`src/rtl/zhq.sv`:
```
// zhq: sequential 8-bit binary to 3-digit BCD converter (double dabble),
// one input bit per clock with a start/busy/done handshake.
//
// Ports:
//   clk     in   1  clock, rising edge
//   rst_n   in   1  synchronous active-low reset
//   start   in   1  conversion request, honoured only while busy=0
//   DataIn  in   8  unsigned value, captured on the accepting edge
//   bai     out  4  hundreds digit (0..2)
//   shi     out  4  tens digit (0..9)
//   ge      out  4  units digit (0..9)
//   busy    out  1  conversion in progress
//   done    out  1  one-cycle pulse, digits updated on the same edge
module zhq (
  input  logic       clk,
  input  logic       rst_n,
  input  logic       start,
  input  logic [7:0] DataIn,
  output logic [3:0] bai,
  output logic [3:0] shi,
  output logic [3:0] ge,
  output logic       busy,
  output logic       done
);

  typedef enum logic [0:0] {
    IDLE  = 1'b0,
    SHIFT = 1'b1
  } state_t;

  state_t      state, state_next;
  logic [19:0] work, work_next;     // {bcd[11:0], bin[7:0]}
  logic [2:0]  cnt, cnt_next;
  logic [11:0] digits, digits_next; // {bai, shi, ge}
  logic        done_next;
  logic [19:0] adjusted;
  logic [19:0] shifted;

  function automatic logic [3:0] add3(input logic [3:0] n);
    return (n >= 4'd5) ? n + 4'd3 : n;
  endfunction

  // All three nibbles are corrected from their pre-shift values in parallel,
  // then the whole register moves left one bit.
  always_comb begin
    adjusted        = work;
    adjusted[19:16] = add3(work[19:16]);
    adjusted[15:12] = add3(work[15:12]);
    adjusted[11:8]  = add3(work[11:8]);
    shifted         = {adjusted[18:0], 1'b0};
  end

  always_comb begin
    state_next  = state;
    work_next   = work;
    cnt_next    = cnt;
    digits_next = digits;
    done_next   = 1'b0;
    unique case (state)
      IDLE: begin
        if (start) begin
          work_next  = {12'h000, DataIn};
          cnt_next   = '0;
          state_next = SHIFT;
        end
      end
      SHIFT: begin
        work_next = shifted;
        cnt_next  = cnt + 3'd1;
        if (cnt == 3'd7) begin
          digits_next = shifted[19:8];
          done_next   = 1'b1;
          state_next  = IDLE;
        end
      end
      default: state_next = IDLE;
    endcase
  end

  always_ff @(posedge clk) begin
    if (!rst_n) begin
      state  <= IDLE;
      work   <= '0;
      cnt    <= '0;
      digits <= '0;
      done   <= 1'b0;
    end else begin
      state  <= state_next;
      work   <= work_next;
      cnt    <= cnt_next;
      digits <= digits_next;
      done   <= done_next;
    end
  end

  assign busy = (state == SHIFT);
  assign bai  = digits[11:8];
  assign shi  = digits[7:4];
  assign ge   = digits[3:0];

endmodule

```
`config.mk`:
```
export PLATFORM = ihp-sg13g2
export DESIGN_NAME = zhq
export DESIGN_NICKNAME = d
export VERILOG_FILES = /design/src/rtl/zhq.sv
export SDC_FILE = /design/constraint.sdc
export NUM_CORES = 1
export LEC_CHECK = 0
export ABC_AREA = 1
export BUFFER_PORTS_ARGS = -buffer_cell sg13g2_buf_2
export CAP_MARGIN = 0
export CORE_MARGIN = 17
export CORE_UTILIZATION = 61
export DETAILED_ROUTE_END_ITERATION = 16
export PLACE_DENSITY = 0.92
export SETUP_SLACK_MARGIN = 0.1
export SLEW_MARGIN = 5
export SYNTH_ARGS = -nofsm -noshare
export SYNTH_HDL_FRONTEND = slang
export SYNTH_SLANG_ARGS = --single-unit
export TNS_END_PERCENT = 5
```
`constraint.sdc`:
```
create_clock -name clk -period 1.35 [get_ports clk]
set_input_delay 0 -clock clk [delete_from_list [all_inputs] [get_ports clk]]
set_output_delay 0 -clock clk [all_outputs]
set_load 0.02 [all_outputs]
```
`ihp-sg13g2_excerpts/config.mk`:
```
# Excerpt of ihp-sg13g2/config.mk
# A value set with ?= is a default, which the design's own settings replace.
export DONT_USE_CELLS += \
sg13g2_lgcp_1 \
sg13g2_sighold \
sg13g2_slgcp_1 \
sg13g2_dfrbp_2
export IO_PLACER_V ?= Metal2
export IO_PLACER_H ?= Metal3
export CORE_MARGIN ?= 17.5
export PLACE_DENSITY ?= 0.65
export MIN_ROUTING_LAYER    ?= Metal2
export MAX_ROUTING_LAYER    ?= Metal5
```
`ihp-sg13g2_excerpts/tech.lef`:
```
# Excerpt of ihp-sg13g2/lef/sg13g2_tech.lef
LAYER Metal2
  TYPE ROUTING ;
  DIRECTION VERTICAL ;
  PITCH 0.48 ;
  WIDTH 0.20 ;
END Metal2
LAYER Metal3
  TYPE ROUTING ;
  DIRECTION HORIZONTAL ;
  PITCH 0.42 ;
  WIDTH 0.20 ;
END Metal3
LAYER Metal4
  TYPE ROUTING ;
  DIRECTION VERTICAL ;
  PITCH 0.48 ;
  WIDTH 0.20 ;
END Metal4
LAYER Metal5
  TYPE ROUTING ;
  DIRECTION HORIZONTAL ;
  PITCH 0.42 ;
  WIDTH 0.20 ;
END Metal5
# Excerpt of ihp-sg13g2/lef/sg13g2_stdcell.lef
SITE CoreSite
  CLASS CORE ;
  SIZE 0.48 BY 3.78 ;
END CoreSite
```
`ihp-sg13g2_excerpts/setRC.tcl`:
```
# Excerpt of ihp-sg13g2/setRC.tcl
# Resistance in kohm and capacitance in pF, per um of wire. Final timing uses extracted values instead.
set_layer_rc -layer Metal2 -resistance 2.53519E-03 -capacitance 1.69121E-04
set_layer_rc -layer Metal3 -resistance 1.54329E-03 -capacitance 1.82832E-04
set_layer_rc -layer Metal4 -resistance 6.31424E-04 -capacitance 1.66454E-04
set_layer_rc -layer Metal5 -resistance 6.84051E-04 -capacitance 8.57431E-05
set_wire_rc -signal -resistance 2.07259E-03 -capacitance 1.73072E-04
set_wire_rc -clock -resistance 2.48603E-03 -capacitance 1.44812E-04
```
`ihp-sg13g2_excerpts/cells.lib`:
```
/* Excerpt of the cell library that the flow read, with its values unchanged. Cells: for some kinds
   of gate, the type with the most total area after synthesis. Some cells of the worst setup path
   after synthesis are included. Delay tables are given for some arcs of that path, cut to the rows
   and columns near its slews and loads. Further tables are examples, with their first few index
   points only. Other cells, attributes and tables are omitted. */
/* ihp-sg13g2/lib/sg13g2_stdcell_typ_1p20V_25C.lib */
library (sg13g2_stdcell_typ_1p20V_25C) {
  delay_model : table_lookup;
  capacitive_load_unit (1,pf);
  leakage_power_unit : "1pW";
  time_unit : "1ns";
  voltage_unit : "1V";
  input_threshold_pct_fall : 50;
  input_threshold_pct_rise : 50;
  nom_temperature : 25;
  nom_voltage : 1.2;
  output_threshold_pct_fall : 50;
  output_threshold_pct_rise : 50;
  slew_lower_threshold_pct_fall : 20;
  slew_lower_threshold_pct_rise : 20;
  slew_upper_threshold_pct_fall : 80;
  slew_upper_threshold_pct_rise : 80;
  operating_conditions (sg13g2_stdcell_typ_1p20V_25C) {
    process : 1;
    temperature : 25;
    voltage : 1.2;
  }
  power_lut_template (POWER_7x7ds1) {
    variable_1 : input_transition_time;
    variable_2 : total_output_net_capacitance;
  }
  lu_table_template (TIMING_DELAY_7x7ds1) {
    variable_1 : input_net_transition;
    variable_2 : total_output_net_capacitance;
  }
  power_lut_template (passive_POWER_7x1ds1) {
    variable_1 : input_transition_time;
  }
  cell (sg13g2_a21oi_1) {
    area : 9.072;
    cell_leakage_power : 114.477;
    pin (Y) {
      direction : "output";
      function : "!((A1*A2)+B1)";
    }
    pin (A1) {
      direction : "input";
      capacitance : 0.00301392;
    }
    pin (A2) {
      direction : "input";
      capacitance : 0.00304949;
    }
    pin (B1) {
      direction : "input";
      capacitance : 0.00287829;
    }
  }
  cell (sg13g2_a21oi_2) {
    area : 14.5152;
    pin (Y) {
      direction : "output";
      function : "!((A1*A2)+B1)";
      timing () {
        related_pin : "A2";
        timing_sense : negative_unate;
        timing_type : combinational;
        cell_rise (TIMING_DELAY_7x7ds1) {
          index_1 ("0.0186, 0.0966");
          index_2 ("0.001, 0.0468");
          values ( \
            "0.0509954, 0.185723", \
            "0.0785486, 0.218856" \
          );
        }
      }
    }
    pin (A1) {
      direction : "input";
      capacitance : 0.00581304;
    }
    pin (A2) {
      direction : "input";
      capacitance : 0.00608028;
    }
    pin (B1) {
      direction : "input";
      capacitance : 0.00564011;
    }
  }
  cell (sg13g2_buf_8) {
    area : 23.5872;
    pin (X) {
      direction : "output";
      function : "A";
      timing () {
        related_pin : "A";
        timing_sense : positive_unate;
        timing_type : combinational;
        cell_fall (TIMING_DELAY_7x7ds1) {
          index_1 ("0.0186, 0.0966, 0.174");
          index_2 ("0.001, 0.1872");
          values ( \
            "0.0630408, 0.128584", \
            "0.100198, 0.166951", \
            "0.124937, 0.193854" \
          );
        }
      }
    }
    pin (A) {
      direction : "input";
      capacitance : 0.00856578;
    }
  }
  cell (sg13g2_dfrbpq_1) {
    area : 48.9888;
    cell_leakage_power : 510.516;
    pin (Q) {
      direction : "output";
      function : "IQ";
      timing () {
        related_pin : "CLK";
        timing_sense : non_unate;
        timing_type : rising_edge;
        cell_fall (TIMING_DELAY_7x7ds1) {
          index_1 ("0.0186, 0.0966");
          index_2 ("0.0234, 0.039");
          values ( \
            "0.209118, 0.243731", \
            "0.246853, 0.281603" \
          );
        }
      }
    }
    pin (CLK) {
      direction : "input";
      capacitance : 0.00276968;
      internal_power () {
        rise_power (passive_POWER_7x1ds1) {
          index_1 ("0.0186, 0.0966, 0.174");
          values ( \
            "0.0110468, 0.0106605, 0.0106869" \
          );
        }
      }
    }
    pin (D) {
      direction : "input";
      capacitance : 0.00141962;
    }
    pin (RESET_B) {
      direction : "input";
      capacitance : 0.00508666;
    }
    ff (IQ,IQN) {
      clear : "RESET_B'";
      clocked_on : "CLK";
      next_state : "D";
    }
  }
  cell (sg13g2_inv_1) {
    area : 5.4432;
    cell_leakage_power : 63.0032;
    pin (Y) {
      direction : "output";
      function : "!(A)";
    }
    pin (A) {
      direction : "input";
      capacitance : 0.00286745;
    }
  }
  cell (sg13g2_nand2_1) {
    area : 7.2576;
    cell_leakage_power : 81.2456;
    pin (Y) {
      direction : "output";
      function : "!(A*B)";
      timing () {
        related_pin : "A";
        timing_sense : negative_unate;
        timing_type : combinational;
        cell_fall (TIMING_DELAY_7x7ds1) {
          index_1 ("0.0186, 0.0966, 0.174");
          index_2 ("0.001, 0.0234");
          values ( \
            "0.0301493, 0.124142", \
            "0.0529312, 0.165599", \
            "0.0657727, 0.201198" \
          );
        }
      }
      internal_power () {
        related_pin : "B";
        rise_power (POWER_7x7ds1) {
          index_1 ("0.0186, 0.0966");
          index_2 ("0.001, 0.0234, 0.039");
          values ( \
            "0.00191815, 0.00206323, 0.00203896", \
            "0.00176814, 0.00192937, 0.00193448" \
          );
        }
      }
    }
    pin (A) {
      direction : "input";
      capacitance : 0.00288593;
    }
    pin (B) {
      direction : "input";
      capacitance : 0.00297812;
    }
  }
  cell (sg13g2_nor2_2) {
    area : 10.8864;
    pin (Y) {
      direction : "output";
      function : "!(A+B)";
      timing () {
        related_pin : "A";
        timing_sense : negative_unate;
        timing_type : combinational;
        cell_rise (TIMING_DELAY_7x7ds1) {
          index_1 ("0.0186, 0.0966");
          index_2 ("0.0234, 0.039, 0.0648");
          values ( \
            "0.106203, 0.15156, 0.226241", \
            "0.136898, 0.183051, 0.258155" \
          );
        }
      }
    }
    pin (A) {
      direction : "input";
      capacitance : 0.00580332;
    }
    pin (B) {
      direction : "input";
      capacitance : 0.00560432;
    }
  }
  cell (sg13g2_o21ai_1) {
    area : 9.072;
    cell_leakage_power : 126.64;
    pin (Y) {
      direction : "output";
      function : "!((A1+A2)*B1)";
    }
    pin (A1) {
      direction : "input";
      capacitance : 0.00337155;
    }
    pin (A2) {
      direction : "input";
      capacitance : 0.0033406;
    }
    pin (B1) {
      direction : "input";
      capacitance : 0.00320963;
    }
  }
}
```
## Use of the excerpt's cells after synthesis

Cells by type:

| library cell | count | total area (µm²) |
|---|---|---|
| dfrbpq_1 | 37 | 1812.6 |
| nand2_1 | 41 | 297.6 |
| o21ai_1 | 21 | 190.5 |
| a21oi_1 | 17 | 154.2 |
| inv_1 | 27 | 147.0 |
| buf_8 | 5 | 117.9 |
| nor2_2 | 4 | 43.5 |
| a21oi_2 | 1 | 14.5 |
| types not in the excerpt (15) | 56 | 569.6 |
| total | 209 | 3347.4 |

## Slew, load and delay along the worst setup path after synthesis

No wires, ideal clock.

- Kind: register -> register
- Launch clock arrival: 0.0000 ns

Arc by arc:

| library cell | arc | edge in and out | input transition (ns) | fanout | output load (pF) | cell delay (ns) |
|---|---|---|---|---|---|---|
| dfrbpq_1 | CLK -> Q | rise -> fall | 0.0000 | 2 | 0.0284 | 0.2112 |
| buf_8 | A -> X | fall -> fall | 0.0936 | 8 | 0.0284 | 0.1086 |
| nor2_2 | A -> Y | fall -> rise | 0.0286 | 5 | 0.0265 | 0.1191 |
| buf_8 | A -> X | rise -> rise | 0.1255 | 10 | 0.0297 | 0.1144 |
| nand2_1 | A -> Y | rise -> fall | 0.0330 | 1 | 0.0060 | 0.0561 |
| a21oi_2 | A2 -> Y | fall -> rise | 0.0486 | 1 | 0.0014 | 0.0628 |

- Arrival time: 0.6722 ns
- Data required time: 1.2255 ns
- Slack: 0.5534 ns

==> results.md <==
- RSZ-0062 raised after global routing: false
- Max-fanout violation count: 0
- Fin nets: 298
- Reg2reg path depth: 5
- Buffers on Ports: 24
- First-pass GRT wire length: roughly 9.4 mm
- Clk pin slew, worst setup/hold paths: roughly 40 ps
- CTS tree: built
- Register area share after synthesis: 0.541
- Max-slew violations: 0
- Die X: 108 um
- Via count: 1,530
- Run status: complete, no violations
- Core ar.: 5270 um^2
- Drt drc: 0
- CP peak stage delay: 240 ps
- Antenna violations before repair: 0
- Setup TNS: 0 ps
- Setup WS post-layout: 343 ps
- Wire per inst: 20.0 um
- Critical-path top delay cell: dfrbpq_1
- Post-route ant nets: 0
- Ports: 25
- Slew @ Worst Pin: 175 ps
- Layout area overhead: 18.8%
- Fin util: 0.754
- Row count: 19
- Clk Latency, worst-skew pair: 220 ps
- H-tree levels: 3
- Slew HR: 0.930
- CTS Root Cell: buf_4
- Initial drt markers: 125
- Post-detailed-routing wire length: just under 6 mm
- Register bit total from synthesis: 37
- CP Cell Sequence: buf_1 -> nor2_2 -> buf_1 -> nand2_1 -> a21oi_2
- Longest Clk Path Bufs: 2
- Top cells by area, synth: dfrbpq_1 54%, nand2_1 8.9%, o21ai_1 5.7%
- Via/cell ratio: about 5.3
- Pleak: 0.102 uW
- Drt first pass iters: 4
- Peak supply drop: 3600 uV
- Mapped cell area: 3350 um^2
- Largest net degree at the start of global routing: 9
- Yosys top cell area share: 0.541
- Worst EP required: 1440 ps
- Synthesized area per cell: roughly 16 um^2
- N_diodes: 0
- Min-delay worst type: in2reg
- Total number of yosys warnings: 1
- Num CTS Buffers: 9
- PwrDens: between 500 and 600 nW/um^2
- Skew final: ~6.8 ps
- Initial Util: 0.635
- CP top delay family: buffers and inverters
- Gpl congestion: 0.469
- Vias in the first global route: 1,513
- Crit share post-route: 0.746
- Clk sinks: 37
- Max-cap viol count: 0
- WP depth: 5
- Setup WS pre-CTS: 366 ps
- Setup violations, final: 0
- Min-Delay Path Depth: 3
- Final HPWL DP: 4.32 mm
- Post-Syn Instances: around 210
- Cell Area, Placed: around 3700 um^2
- Crit-path most repeated cell: buf_1
- Crit path kind: reg2reg
- Die area: 11,700 um^2
- CTS resizes: 0
- # Taps: 0
- Synth unique cells: 23
- Worst path arrival time: between 1000 and 1500 ps
- CP bufs+invs: 2
- Minimum clock period: 1010 ps
- Post-layout instance area: 3980 um^2
- Max Clk Rate: 993 MHz
- Final Hold Fails: 0
- Most area-hungry cell type in the Yosys netlist: dfrbpq_1
- Total global-route track usage: 0.0718
- Critical Path Sink Type: flop
- Worst Path Max Fanout: 8
- Overflow after GRT: 0
- Die extent in y: 108 um
- Ratio of cells with drive above 1 in the final layout: 0.191
- Startpoint types: flop
==> final timing paths <==
kind | start | endpoint | slack (ps)
max | busy | work[17] | 340
min | DataIn[2] | work[2] | 5
max reg2reg | busy | work[17] | 340
min reg2reg | digits[9] | digits[9] | 290
==> cell type report <==
type / count / area (um^2)
multi-input cells: 130 / 1180
clock inverters: 3 / 16.3
tie cells: 37 / 269
inverters: 32 / 187
repair buffers: 40 / 379
flip-flops and latches: 37 / 1810
clock buffers: 9 / 131
fillers: 236 / 1300
==> per-layer routing <==
| layer | global-route usage | vias up | routed length, um |
|---|---|---|---|
| Metal4 | 0 | 0 | 296 |
| Metal2 | 0.211 | 655 | 3260 |
| Metal5 | 0 | - | 0 |
| Metal1 | - | 816 | - |
| Metal3 | 0.0929 | 59 | 2210 |
==> metrics by stage <==
stage / hold WS (ps) / power, uW / instances
final: 4.62 / 2120 / 288
after global routing: 8.02 / 2180 / 288
after CTS: 2.18 / 2130 / 288
after detailed placement: 193 / 1630 / 271
after global placement: 184 / 1630 / 271
after floorplan: 77.2 / 1610 / 245
==> placed cells by master, fill, tap and decap left out, types with 3 or more instances in the layout <==
cell,instances
a21oi_1,17
a221oi_1,4
a22oi_1,4
buf_1,11
buf_2,24
buf_4,9
dfrbpq_1,37
dlygate4sd3_1,5
inv_1,30
inv_2,4
nand2_1,41
nand2_2,12
nand3_1,4
nor2_1,7
nor2_2,4
nor2b_1,3
nor3_1,6
o21ai_1,21
tiehi,37
xnor2_1,5
==> synth_stat cells <==
cell type	number
a21oi_1	17
a21oi_2	1
a221oi_1	4
a22oi_1	4
buf_1	1
buf_2	2
buf_4	1
buf_8	5
dfrbpq_1	37
inv_1	27
inv_2	4
inv_4	1
nand2_1	41
nand2_2	12
nand2b_1	1
nand3_1	4
nor2_1	7
nor2_2	4
nor2b_1	3
nor3_1	6
o21ai_1	21
tiehi	1
xnor2_1	5
==> state kept, by name, indices dropped and copies added, names as in the netlist <==
register	count
cnt	3
work	20
digits	12
busy	1
done	1
==> tightest hold or removal path, stage by stage <==
cell	delay (ps)
buf_2	60
o21ai_1	80
a21oi_1	50
==> report_power, final <==
group          switching [uW]  internal [uW]  total [uW]
Sequential               10.6           1510        1520
Clock                     248            251         499
Combinational            68.9           36.7         106
==> cell families after synthesis <==
logic type | count (synthesis) | synth area share
flip-flops | 37 | 0.541
AO/OA/AOI/OAI | 47 | 0.138
other | 1 | 0.00217
buffers and inverters | 41 | 0.103
AND/OR/NAND/NOR | 78 | 0.194
XOR/XNOR | 5 | 0.0217
==> timing repair <==
item	4_1_cts	5_1_grt
hold endpoints to repair	4	0
hold buffers	5	0
setup buffers	0	0
(Power assumes the default switching activity.)
